[config.mk]
export PLATFORM = ihp-sg13g2
export DESIGN_NAME = pipe_stage_skid_reg
export DESIGN_NICKNAME = d
export VERILOG_FILES = /design/src/rtl/pipe_stage_pkg.sv /design/src/rtl/pipe_stage_skid_reg.sv
export SDC_FILE = /design/constraint.sdc
export NUM_CORES = 1
export LEC_CHECK = 0
export BUFFER_PORTS_ARGS = -buffer_cell sg13g2_buf_4
export CORE_UTILIZATION = 25
export CTS_BUF_LIST = sg13g2_buf_8
export DETAILED_ROUTE_END_ITERATION = 6
export PLACE_DENSITY = 0.5
export SETUP_SLACK_MARGIN = 0.1
export SKIP_CTS_REPAIR_TIMING = 1
export SLEW_MARGIN = 0
export SYNTH_ARGS = -nofsm -noshare
export SYNTH_HDL_FRONTEND = slang
export SYNTH_SLANG_ARGS = --single-unit
[constraint.sdc]
create_clock -name Clock -period 1.05 [get_ports Clock]
set_input_delay 0.0525 -clock Clock [delete_from_list [all_inputs] [get_ports Clock]]
set_output_delay 0.0525 -clock Clock [all_outputs]
set_load 0.1 [all_outputs]
[src/rtl/pipe_stage_pkg.sv]
// Shared definitions for the pipeline-stage skid register.
// Occupancy encoding is exported directly on the Occupancy port.
package pipe_stage_pkg;

    typedef logic [1:0] stage_state_t;

    localparam stage_state_t ST_EMPTY = 2'd0;
    localparam stage_state_t ST_ONE   = 2'd1;
    localparam stage_state_t ST_TWO   = 2'd2;

endpackage

[src/rtl/pipe_stage_skid_reg.sv]
// Pipeline-stage register with valid/ready handshake and a 2-entry skid.
// Adv = ClockEnable & Tick gates every update except Reset.
module pipe_stage_skid_reg
    import pipe_stage_pkg::*;
#(
    parameter int                    NrOfBits      = 32,
    parameter logic [NrOfBits-1:0]   ResetValue    = '0,
    parameter logic [NrOfBits-1:0]   PresetValue   = '1,
    parameter int                    NrOfCountBits = 16
) (
    input  logic                     Clock,
    input  logic                     Reset,
    input  logic                     ClockEnable,
    input  logic                     Tick,
    input  logic                     Flush,
    input  logic                     Preset,
    input  logic                     InValid,
    input  logic [NrOfBits-1:0]      D,
    output logic                     InReady,
    output logic                     OutValid,
    input  logic                     OutReady,
    output logic [NrOfBits-1:0]      Q,
    output logic [1:0]               Occupancy,
    output logic [NrOfCountBits-1:0] StallCount
);

    stage_state_t             state;
    logic [NrOfBits-1:0]      main_data;
    logic [NrOfBits-1:0]      skid_data;
    logic [NrOfCountBits-1:0] stall_cnt;

    logic adv;
    logic ctrl;
    logic acc;
    logic drn;
    logic stall;

    assign adv  = ClockEnable & Tick;
    assign ctrl = Flush | Preset;

    assign InReady  = adv & (state != ST_TWO) & ~ctrl;
    assign OutValid = adv & (state != ST_EMPTY) & ~ctrl;

    assign acc   = InValid & InReady;
    assign drn   = OutValid & OutReady;
    assign stall = adv & (state != ST_EMPTY) & ~OutReady & ~ctrl;

    assign Q          = main_data;
    assign Occupancy  = state;
    assign StallCount = stall_cnt;

    always_ff @(posedge Clock) begin
        if (Reset) begin
            state     <= ST_EMPTY;
            main_data <= ResetValue;
            skid_data <= ResetValue;
        end else if (adv) begin
            if (Flush) begin
                state <= ST_EMPTY;
            end else if (Preset) begin
                state     <= ST_ONE;
                main_data <= PresetValue;
            end else begin
                unique case (state)
                    ST_EMPTY: begin
                        if (acc) begin
                            state     <= ST_ONE;
                            main_data <= D;
                        end
                    end
                    ST_ONE: begin
                        if (acc && drn) begin
                            main_data <= D;
                        end else if (acc) begin
                            state     <= ST_TWO;
                            skid_data <= D;
                        end else if (drn) begin
                            state <= ST_EMPTY;
                        end
                    end
                    ST_TWO: begin
                        if (drn) begin
                            state     <= ST_ONE;
                            main_data <= skid_data;
                        end
                    end
                    default: state <= ST_EMPTY;
                endcase
            end
        end
    end

    // Saturating profile counter: sticks at all ones until Reset.
    always_ff @(posedge Clock) begin
        if (Reset) begin
            stall_cnt <= '0;
        end else if (stall && (stall_cnt != '1)) begin
            stall_cnt <= stall_cnt + 1'b1;
        end
    end

endmodule

Word-level counts from Yosys, hierarchy flattened
Cells that the tools add are included.

storage, ports and cells
  flip-flop bits (word level) = 82
  bits of input ports = 40
  output and inout port bits = 52

operators by class
  $add $sub $neg = 1
  equality and inequality tests = 11
  muxes and demuxes = 13
  bitwise logic cells = 15
  reduce and logical (&&, ||, !) cells = 8

operators by type and width
  kind                                                                    number
  32-bit two-way mux                                                      4
  32-bit case mux with 3 select lines                                     1
  16-bit by 1-bit adder with 16-bit output (second input constant)        1
  16-bit != test (second input constant)                                  1
  2-bit two-way mux                                                       7
  4-bit != test (second input constant)                                   3
  6-bit AND reduction                                                     2
  1-bit bitwise AND                                                       9
  3-bit != test (second input constant)                                   3
  2-bit case mux with 3 select lines                                      1
  5-bit != test (second input constant)                                   1
  1-bit NOT                                                               5
  5-bit AND reduction                                                     1
  4-bit nonzero test                                                      1
  2-bit by 1-bit equality test with 1-bit output (second input constant)  1
  2-bit equality test (second input constant)                             1
  1-bit logical AND                                                       2
  2-bit zero test                                                         1
  2-bit != test (second input constant)                                   1
  2-bit nonzero test                                                      1
  1-bit OR                                                                1

Depth between registers and ports, before layout
Gate-level depths: netlist of the first run.

  word-level depth = 10
  mapped depth = 8
  depth with buffers taken out = 5

Worst setup path after synthesis of the first run
Ideal clock, no wire load.

  path kind = register to register
  start point = reg state[1], in the netlist Occupancy[1]
  end point = reg stall_cnt[14], in the netlist StallCount[14]
  setup time = 0.139 ns
  data arrival time = 1.886 ns
  setup slack = -0.975 ns
  stages on the path, launching flop included = 6
  buffers on the path = 0
  clock period less this slack = 2.025 ns
  cells stage by stage = dfrbpq_1 -> nor2_1 -> nor3_2 -> nand4_1 -> or2_1 -> a221oi_1

between the ends
  word-level cells in the longest chain between the ends = 5

ends and longest elaborated chain
  item                             RTL line                   text
  start, declared                  pipe_stage_skid_reg.sv:27  stage_state_t state;
  start signal, assigned           pipe_stage_skid_reg.sv:54  state <= ST_EMPTY;
  start signal, assigned           pipe_stage_skid_reg.sv:59  state <= ST_EMPTY;
  start signal, assigned           pipe_stage_skid_reg.sv:61  state <= ST_ONE;
  2-bit nonzero test               pipe_stage_skid_reg.sv:46  assign stall = adv & (state != ST_EMPTY) & ~OutReady & ~ctrl;
  1-bit bitwise AND (3 in series)  pipe_stage_skid_reg.sv:46
  1-bit logical AND                pipe_stage_skid_reg.sv:97  end else if (stall && (stall_cnt != '1)) begin
  end signal, assigned             pipe_stage_skid_reg.sv:98  stall_cnt <= stall_cnt + 1'b1;
  end, declared                    pipe_stage_skid_reg.sv:30  logic [NrOfCountBits-1:0] stall_cnt;

No other way between the ends.
A chain may end at the register's enable or synchronous reset.

Final worst setup path of the first run
  start point = reg state[0], in the netlist Occupancy[0]
  end point = reg main_data[16], in the netlist Q[16]

between the ends
  word-level cells in the longest chain between the ends = 7
  elaborated cells on any way between the ends = 19

ends and longest elaborated chain
  item                                                       RTL line                                              text
  2-bit != test or 2-bit nonzero test (tied branches)        pipe_stage_skid_reg.sv:41, pipe_stage_skid_reg.sv:42
  1-bit bitwise AND, on equally long branches (2 in series)  pipe_stage_skid_reg.sv:41, pipe_stage_skid_reg.sv:42
  1-bit bitwise AND, on equally long branches                pipe_stage_skid_reg.sv:44, pipe_stage_skid_reg.sv:45
  1-bit logical AND                                          pipe_stage_skid_reg.sv:72                             if (acc && drn) begin
  3-bit != test (no source line)                             n/a
  6-bit AND reduction (no source line)                       n/a
  end signal, assigned                                       pipe_stage_skid_reg.sv:55                             main_data <= ResetValue;
  end signal, assigned                                       pipe_stage_skid_reg.sv:62                             main_data <= PresetValue;
  end signal, assigned                                       pipe_stage_skid_reg.sv:84                             main_data <= skid_data;
  end, declared                                              pipe_stage_skid_reg.sv:28                             logic [NrOfBits-1:0] main_data;

Parallel ways exist; a longest one is shown, timed or not.

==> results of run 1 <==
## worst paths after layout
| check | slack [ns] | to | cells after the start |
|---|---|---|---|
| worst min-delay path | 0.11 | StallCount[4] | 3 |
| worst max-delay path | -0.03 | Q[16] | 7 |
| worst min register to register | 0.29 | skid_data[26] | 2 |
| worst max register to register | -0.03 | Q[16] | 7 |
## layout by cell type (no fill, tap or decap)
| cell type | netlist | final |
|---|---|---|
| and4_1 | 3 | 1 |
| a221oi_1 | 2 | 2 |
| nand2_1 | 101 | 18 |
| nor2b_1 | 8 | 4 |
| xnor2_1 | 1 | 1 |
| nand4_1 | 9 | 9 |
| nor2b_2 | 0 | 4 |
| nor4_2 | 0 | 1 |
| inv_1 | 5 | 20 |
| o21ai_1 | 9 | 9 |
| dfrbpq_1 | 82 | 68 |
| or2_1 | 2 | 2 |
| buf_8 | 0 | 40 |
| and2_1 | 4 | 4 |
| dfrbpq_2 | 0 | 14 |
| buf_16 | 0 | 12 |
| nand2b_2 | 0 | 1 |
| a21oi_1 | 73 | 27 |
| nor2_1 | 19 | 14 |
| or3_1 | 3 | 3 |
| nand2_2 | 0 | 83 |
| and3_1 | 3 | 3 |
| and4_2 | 0 | 2 |
| dlygate4sd3_1 | 0 | 32 |
| buf_1 | 29 | 56 |
| nand3_1 | 34 | 34 |
| nor3_1 | 6 | 2 |
| nand2b_1 | 67 | 66 |
| xor2_1 | 5 | 5 |
| tiehi | 1 | 82 |
| buf_2 | 3 | 11 |
| a21oi_2 | 0 | 46 |
| nor2_2 | 0 | 5 |
| buf_4 | 1 | 95 |
| nor3_2 | 1 | 5 |
## registers in the layout, indices dropped and copies added, names as in the netlist
register and cells:
Occupancy 2, Q 32, skid_data 32, StallCount 16
## routing by layer
layer / part of all wire (%) / GRT usage, %
Metal3: 44 / 8.70
Metal4: 1.4 / 0.0416
Metal5: 0 / 0
Metal2: 54 / 13.5
## layout make-up
class	count	share of cell area [%]
clock buffer	17	3.25
clock inverter	15	0.661
inverter	5	0.220
multi-input combinational	351	30.0
sequential	82	32.7
tie	82	4.82
timing repair buffer	229	28.3
## critical path: cells and delay by family, from the launching register on
| family | cells | cell delay, ns |
|---|---|---|
| flops | 1 | 0.22 |
| buf+inv | 2 | 0.20 |
| compound gates | 2 | 0.25 |
| simple gates | 3 | 0.29 |
## synth_stat cells
master,n
nor3_2,1
xnor2_1,1
tiehi,1
nor2b_1,8
nor3_1,6
nand2b_1,67
and2_1,4
a21oi_1,73
buf_1,29
o21ai_1,9
buf_2,3
nand3_1,34
nor4_1,1
xor2_1,5
a221oi_1,2
or2_1,2
dfrbpq_1,82
and3_1,3
buf_4,1
nand2_1,101
nand4_1,9
and4_1,3
inv_1,5
nor2_1,19
or3_1,3
## per-stage QoR
step | util [%] | instance area (µm²) | cells | setup TNS, ns
after floorplan | - | 8520 | 553 | -12.18
after global placement | 35.6 | 10400 | 697 | -1.28
after detailed placement | 35.6 | 10400 | 697 | -1.15
after CTS | 37.3 | 10900 | 729 | -0.997
after global routing | 42.4 | 12300 | 781 | -3.73
final | 42.4 | 12300 | 781 | -0.418
## logic make-up (layout without fill, tap and decap cells)
group                     Yosys count  count (layout)  share of synthesized area, %
and+or+nand+nor                   261             261                          30.0
DFF                                82              82                          54.5
other                               1              82                        0.0984
xor gates and xnor gates            6               6                          1.18
buffers and inverters              38             266                          3.79
AOI/OAI and AO/OA                  84              84                          10.5
## where the power goes
part	switching, mW	total (mW)	internal, mW
clock network	0.883	2.11	1.22
logic	0.391	0.692	0.301
registers	0.0223	4.31	4.29
total	1.30	7.11	5.81
==> results.md, run 1 <==
- Status: finished, violations left
- Violated checks: max-fanout violations, negative setup slack
- Worst Path Max Fanout: 8
- FP Rows: 45
- Worst vdd rail ir drop: 8.15 mV
- Pre-CTS WS: -0.0412 ns
- Synthesized area: 0.00738 mm²
- Post-Route Skew: 0.00475 ns
- Cell Pwr Density: 576 mW/mm²
- #FFs+latches synth: 82
- Detail Route Metal4 WL: 241 µm
- Final ANT Viol Nets: 0
- Register Area: 0.00404 mm²
- Vias post-DR: 3,888
- Share of the synthesized area in the top cell type: 54.5%
- Sequential share of the synthesized area: 54.5%
- RR Startpoint: Occupancy[0]
- HPWL after DPL: 13,500 µm
- N_diodes: 0
- Grt total ovfl: 0
- Slew Limit Fails: 0
- Max stage delay cell, worst path: dfrbpq_2
- Die Y: 207 µm
- CP startpoint kind: flip-flop
- Final Hold Viols: 0
- Worst setup margin: -0.0318 ns
- Area contributors post-synth: dfrbpq_1, nand2_1, a21oi_1, nand2b_1, nand3_1
- Worst hold slack: 0.111 ns
- Htree depth: 4
- Sink Count: 82
- Leakage power: 1140 nW
- GP Congestion: 0.536
- Hold/Removal Path Class: in2reg
- Hold Startpoint: Reset
- Netlist cell types: 25
- Multi-input logic area: 0.00371 mm²
- Crit path from: Occupancy[0]
- DIE WIDTH: 207 µm
- Cell taking the most area after synthesis: dfrbpq_1
- Slowest stage delay, CP: 0.22 ns
- Tot Pwr: 7.11 mW
- GRT Total Usage: 5.44%
- Clock slew at reported path FFs: 0.03 ns
- CP cell instances: nand2b_1 > a221oi_1 > nand2b_2 > buf_8 > buf_2 > nand2_2 > a21oi_1
- Num CTS Buffers: 17
- Layout cell share with drive strength beyond 1: 40.8%
- Final setup vio count: 25
- Max Cap Viol: 0
- Synth Instances: 472
- Tap cells: 0
- CP Class: reg2reg
- Tcrit/Tclk final: 103%
- TritonCTS clock tree: built
- Via-to-Cell Ratio: 4.98
- Remaining DRCs: 0
- Initial antenna violation count: 0
- Number of global-route vias before repair: 3,990
- Area Growth Syn to Fin: 67.4%
- CP arrival: 1.19 ns
- Max-fanout violation count: 1
- Layout filler cell count: 1,814
- Worst Path Required: 1.16 ns
- Area of the core: 0.0291 mm²
- 1st-iter DRT viols: 149
- Tmin final: 1.08 ns
- Worst-margin pin slew: 0.256 ns
- Total Wirelength: 17,700 µm
- Nets: 808
- IO Pins: 92
- Achievable frequency: 924 MHz
- DRT Pass-1 Iters: 4
- Mapped Avg Cell Area: 15.6 µm²
- Root buffer cell: buf_8
- Port bufs: 91
- Synth warn: 1
- Initial Utilization: 25.3%
- Global-route wire length before repair: 25,900 µm
- Worst Setup End Kind: flip-flop
- DIE AREA: 0.0428 mm²
- Routed wl Metal3: 7870 µm
- Largest net degree at the start of global routing: 17
- Avg WL per Cell: 22.7 µm
- Later-pin clock latency in the skew report: 0.24 ns
- Length of routed wiring on Metal2: 9590 µm
- Unrepaired setup endpoints after global routing: true
- Max clock buf depth: 2
- Max-slew headroom: 89.8%
Power figures use the tool's default switching activity.
==> inputs of run 2 (changes only) <==
MAX_ROUTING_LAYER = Metal4   (was not set)
==> run 2 against run 1 <==
Effect of this change:
- the flow still finishes with violations (max-fanout violations, negative setup slack)
- routed wire length shrank 0.15%
- clock-buffer cell count is the same
- power up 0.15%
- sequential cell count unchanged
- sequential share of layout area fell by 0.18 points
- critical path depth unchanged
- design area rose by 0.56%
- critical path type unchanged
==> results.md, run 2 (synthesis gave the netlist of run 1 again) <==
- Status: finished, violations left
- Violated checks: max-fanout violations, negative setup slack
- Layout cell share with drive strength beyond 1: 43.8%
- Port bufs: 91
- Final Hold Viols: 0
- CP startpoint kind: flip-flop
- DIE WIDTH: 207 µm
- 1st-iter DRT viols: 192
- CP arrival: 1.18 ns
- Nets: 806
- GRT Total Usage: 7.48%
- Number of global-route vias before repair: 4,019
- Num CTS Buffers: 17
- Slew Limit Fails: 0
- Area Growth Syn to Fin: 68.3%
- Max-slew headroom: 90.0%
- Largest net degree at the start of global routing: 17
- Root buffer cell: buf_8
- Final setup vio count: 22
- Max-fanout violation count: 1
- Later-pin clock latency in the skew report: 0.24 ns
- Area of the core: 0.0291 mm²
- DRT Pass-1 Iters: 4
- Non-filler cells, final: 779
- Via-to-Cell Ratio: 5.01
- Worst vdd rail ir drop: 6.00 mV
- Achievable frequency: 929 MHz
- Tcrit/Tclk final: 103%
- Initial Utilization: 25.3%
- Crit path from: Occupancy[0]
- Commonest non-fill, non-tap cell in the layout: buf_4
- DIE AREA: 0.0428 mm²
- Vias post-DR: 3,899
- Most frequent cells in the layout: buf_4, nand2_2, tiehi
- Htree depth: 4
- Worst-margin pin slew: 0.251 ns
- Worst Path Required: 1.16 ns
- Sink Count: 82
- Leakage power: 1140 nW
- CP Class: reg2reg
- IO Pins: 92
- RR Startpoint: Occupancy[0]
- Grt total ovfl: 0
- Final ANT Viol Nets: 0
- Util after Layout: 42.6%
- Initial antenna violation count: 0
- Hold/Removal Path Class: in2reg
- GP Congestion: 0.668
- Avg WL per Cell: 22.7 µm
- Worst setup margin: -0.0267 ns
- Cell Pwr Density: 573 mW/mm²
- TritonCTS clock tree: built
- Clock slew at reported path FFs: 0.03 ns
- FP Rows: 45
- Unrepaired setup endpoints after global routing: true
- Grt Metal3 use: 8.82%
- Worst Setup End Kind: flip-flop
- N_diodes: 0
- Max Cap Viol: 0
- Hold Startpoint: Reset
- Tap cells: 0
- Tmin final: 1.08 ns
- Global-route wire length before repair: 25,900 µm
- Total Wirelength: 17,700 µm
- Remaining DRCs: 0
- Worst Path Max Fanout: 8
- Die Y: 207 µm
- Metal2 usage: 13.2%
- Max clock buf depth: 2
- Global routing's busiest layer: Metal2
- HPWL after DPL: 13,500 µm
- Post-Route Skew: 0.00443 ns
- Post-placement cell count: 697
- GR Layer Usage Metal4: 0.0416%
-- run 2: path summary, 6_finish.rpt --
check / to / slack (ns) / cells past startpoint
worst max-delay path: Q[1] / -0.03 / 7
worst min-delay path: StallCount[4] / 0.11 / 3
worst max register to register: Q[1] / -0.03 / 7
worst min register to register: skid_data[14] / 0.29 / 2
-- run 2: per-stage QoR --
| step | area [µm²] | hold WS, ns | power, mW | setup TNS (ns) | worst slack, ns |
|---|---|---|---|---|---|
| after floorplan | 8520 | 0.151 | 4.70 | -12.18 | -0.754 |
| after global placement | 10400 | 0.225 | 4.93 | -1.28 | -0.0592 |
| after detailed placement | 10400 | 0.227 | 4.93 | -1.15 | -0.0412 |
| after CTS | 10900 | -0.0343 | 7.08 | -0.997 | -0.126 |
| after global routing | 12400 | 0.0992 | 7.39 | -3.50 | -0.121 |
| final | 12400 | 0.113 | 7.12 | -0.370 | -0.0267 |
-- run 2: per-layer routing --
| metal | wire [µm] | part of all wire, % | vias to the layer above |
|---|---|---|---|
| Metal1 | - | - | 2162 |
| Metal2 | 9560 | 54 | 1690 |
| Metal3 | 7850 | 44 | 47 |
| Metal4 | 255 | 1.4 | 0 |
| Metal5 | 0 | 0 | - |
-- run 2: layout make-up --
| class | instances | area, µm² |
|---|---|---|
| inverters | 5 | 27.2 |
| clock buffers | 17 | 401 |
| flip-flops and latches | 82 | 4040 |
| repair buffers | 227 | 3470 |
| tie cells | 82 | 595 |
| clock inverters | 15 | 81.6 |
| fillers | 1810 | 16700 |
| multi-input cells | 351 | 3800 |
-- run 2: report_power, final --
group | total (mW) | switching (mW) | internal, mW
clock network | 2.10 | 0.882 | 1.22
registers | 4.31 | 0.0224 | 4.29
logic | 0.704 | 0.396 | 0.308
total | 7.12 | 1.30 | 5.82
-- run 2: worst max-delay path, cell delays in order (launching register included) --
cell and delay [ns]:
dfrbpq_2 0.22, nand2b_1 0.07, a221oi_1 0.19, nand2b_2 0.17, buf_8 0.11, buf_16 0.08
nand2_2 0.05, a21oi_2 0.06
==> inputs of run 3 (changes only) <==
CORE_UTILIZATION = 45   (was 25)
PLACE_DENSITY = 0.77   (was 0.5)
==> run 3 against run 2 <==
Effect of this change:
- the flow still finishes with violations (max-fanout violations, negative setup slack)
- critical endpoint is now StallCount[7]
- routed wire length fell by 6.3%
- largest power group unchanged
- largest cell class unchanged
- maximum frequency fell by 2.6%
- design area fell by 4.8%
- clock skew fell by 0.00086 ns
==> results.md, run 3 (synthesis gave the netlist of run 1 again) <==
- Violated checks: max-fanout violations, negative setup slack
- Final setup vio count: 4
- Max-slew headroom: 90.2%
- Final ANT Viol Nets: 0
- Initial antenna violation count: 0
- TritonCTS clock tree: built
- Layout cell share with drive strength beyond 1: 38.5%
- Worst Path Max Fanout: 6
- Worst Setup End Kind: flip-flop
- Most frequent cells in the layout: buf_4, tiehi, dfrbpq_1
- Initial Utilization: 46.3%
- Worst r2r dst: StallCount[7]
- DRT Pass-1 Iters: 4
- Root buffer cell: buf_8
- HPWL after DPL: 12,000 µm
- GRT Total Usage: 10.9%
- Max-fanout violation count: 1
- Layout filler cell count: 678
- FF-to-FF path depth: 7
- Hold Startpoint: D[7]
- Worst-margin pin slew: 0.247 ns
- Largest net degree at the start of global routing: 17
- CP cell instances: buf_8 > nor2_2 > nor3_2 > buf_2 > nand4_1 > xor2_1 > nor2_1
- Clock slew at reported path FFs: 0.03 ns
- Nets: 790
- CP startpoint kind: flip-flop
- Area of the core: 0.0159 mm²
- Util after Layout: 74.2%
- Unrepaired setup endpoints after global routing: true
- IO Pins: 92
- Worst path depth: 7
- 1st-iter DRT viols: 138
- Vias post-DR: 3,980
- FP Rows: 33
- Register Area: 0.00404 mm²
- DIE AREA: 0.0266 mm²
- RR Startpoint: Occupancy[0]
- Grt total ovfl: 0
- Avg WL per Cell: 21.7 µm
- Sink Count: 82
- Worst hold slack: 0.0104 ns
- CP bufs+invs: 2
- Max Cap Viol: 0
- Global-route wire length before repair: 24,100 µm
- Area Growth Syn to Fin: 60.2%
- Slew Limit Fails: 0
- Max stage delay cell, worst path: dfrbpq_2
- Max clock buf depth: 2
- Min-Delay Endpoint: skid_data[7]
- Tcrit/Tclk final: 105%
- Worst setup margin: -0.0557 ns
- Status: finished, violations left
- Cell Pwr Density: 600 mW/mm²
- Later-pin clock latency in the skew report: 0.23 ns
- Tot Pwr: 7.09 mW
- Slowest stage delay, CP: 0.21 ns
- Total Wirelength: 16,600 µm
- R2r setup slk: -0.06 ns
- Crit path max-delay family: simple AND/OR/NAND/NOR gates
- Die Y: 163 µm
- Number of global-route vias before repair: 3,886
- Multi-input logic area: 0.00364 mm²
- Pre-CTS WS: -0.0710 ns
- GP Congestion: 0.637
- CP arrival: 1.20 ns
- Fin Setup TNS: -0.0811 ns
- Via-to-Cell Ratio: 5.22
- Post-Route Skew: 0.00357 ns
- CP Class: reg2reg
- DIE WIDTH: 163 µm
- Num CTS Buffers: 17
- Achievable frequency: 904 MHz
- Tmin final: 1.11 ns
- Commonest non-fill, non-tap cell in the layout: buf_4
- Leakage power: 362 nW
- Htree depth: 4
- Hold/Removal Path Class: in2reg
- Port bufs: 91
- Hold Path Cell Cnt: 3
- Final Hold Viols: 0
- Remaining DRCs: 0
- Worst Path Required: 1.15 ns
- N_diodes: 0
- Tap cells: 0
- Worst vdd rail ir drop: 9.76 mV
## run 3: changes by cell type in the layout (fill, tap and decap cells not counted), moves of 3 or more
cell	change
buf_1	-9
buf_16	-6
buf_2	+5
buf_8	-6
nand2_1	+31
nand2_2	-31
nor3_1	+3
nor3_2	-3
## run 3: layout make-up
type	instances	share of cell area (%)
sequential	82	34.2
multi-input combinational	351	30.8
timing repair buffer	211	25.7
tie	82	5.04
clock buffer	17	3.39
clock inverter	15	0.691
inverter	5	0.230
## run 3: how the worst max path moves through the flow
stage	from	to
after floorplan	Occupancy[1]	StallCount[14]
after global placement	Tick	StallCount[1]
after detailed placement	StallCount[3]	StallCount[7]
after CTS	StallCount[3]	StallCount[7]
after global routing	Occupancy[0]	StallCount[7]
final	Occupancy[0]	StallCount[7]
## run 3: routing by layer
| metal | routed length (µm) | vias up | part of all wire, % | global-route usage (%) |
|---|---|---|---|---|
| Metal1 | - | 2121 | - | - |
| Metal4 | 530 | 0 | 3.2 | 0.155 |
| Metal5 | 0 | - | 0 | - |
| Metal3 | 6380 | 103 | 38 | 11.6 |
| Metal2 | 9660 | 1756 | 58 | 20.9 |
## run 3: per-stage QoR
stage,instance area (µm²),cells
finish,11800,763
CTS,10600,715
global placement,10100,683
floorplan,8520,553
global route,11800,763
detailed placement,10100,683
## run 3: tightest hold or removal path, stage by stage
cell     delay, ns
buf_4         0.06
nand2_2       0.04
a21oi_2       0.05
## run 3: where the power goes
| part | switching, mW | internal (mW) | total, mW |
|---|---|---|---|
| clock network | 0.863 | 1.22 | 2.08 |
| registers | 0.0220 | 4.29 | 4.31 |
| logic | 0.395 | 0.300 | 0.695 |
| total | 1.28 | 5.81 | 7.09 |
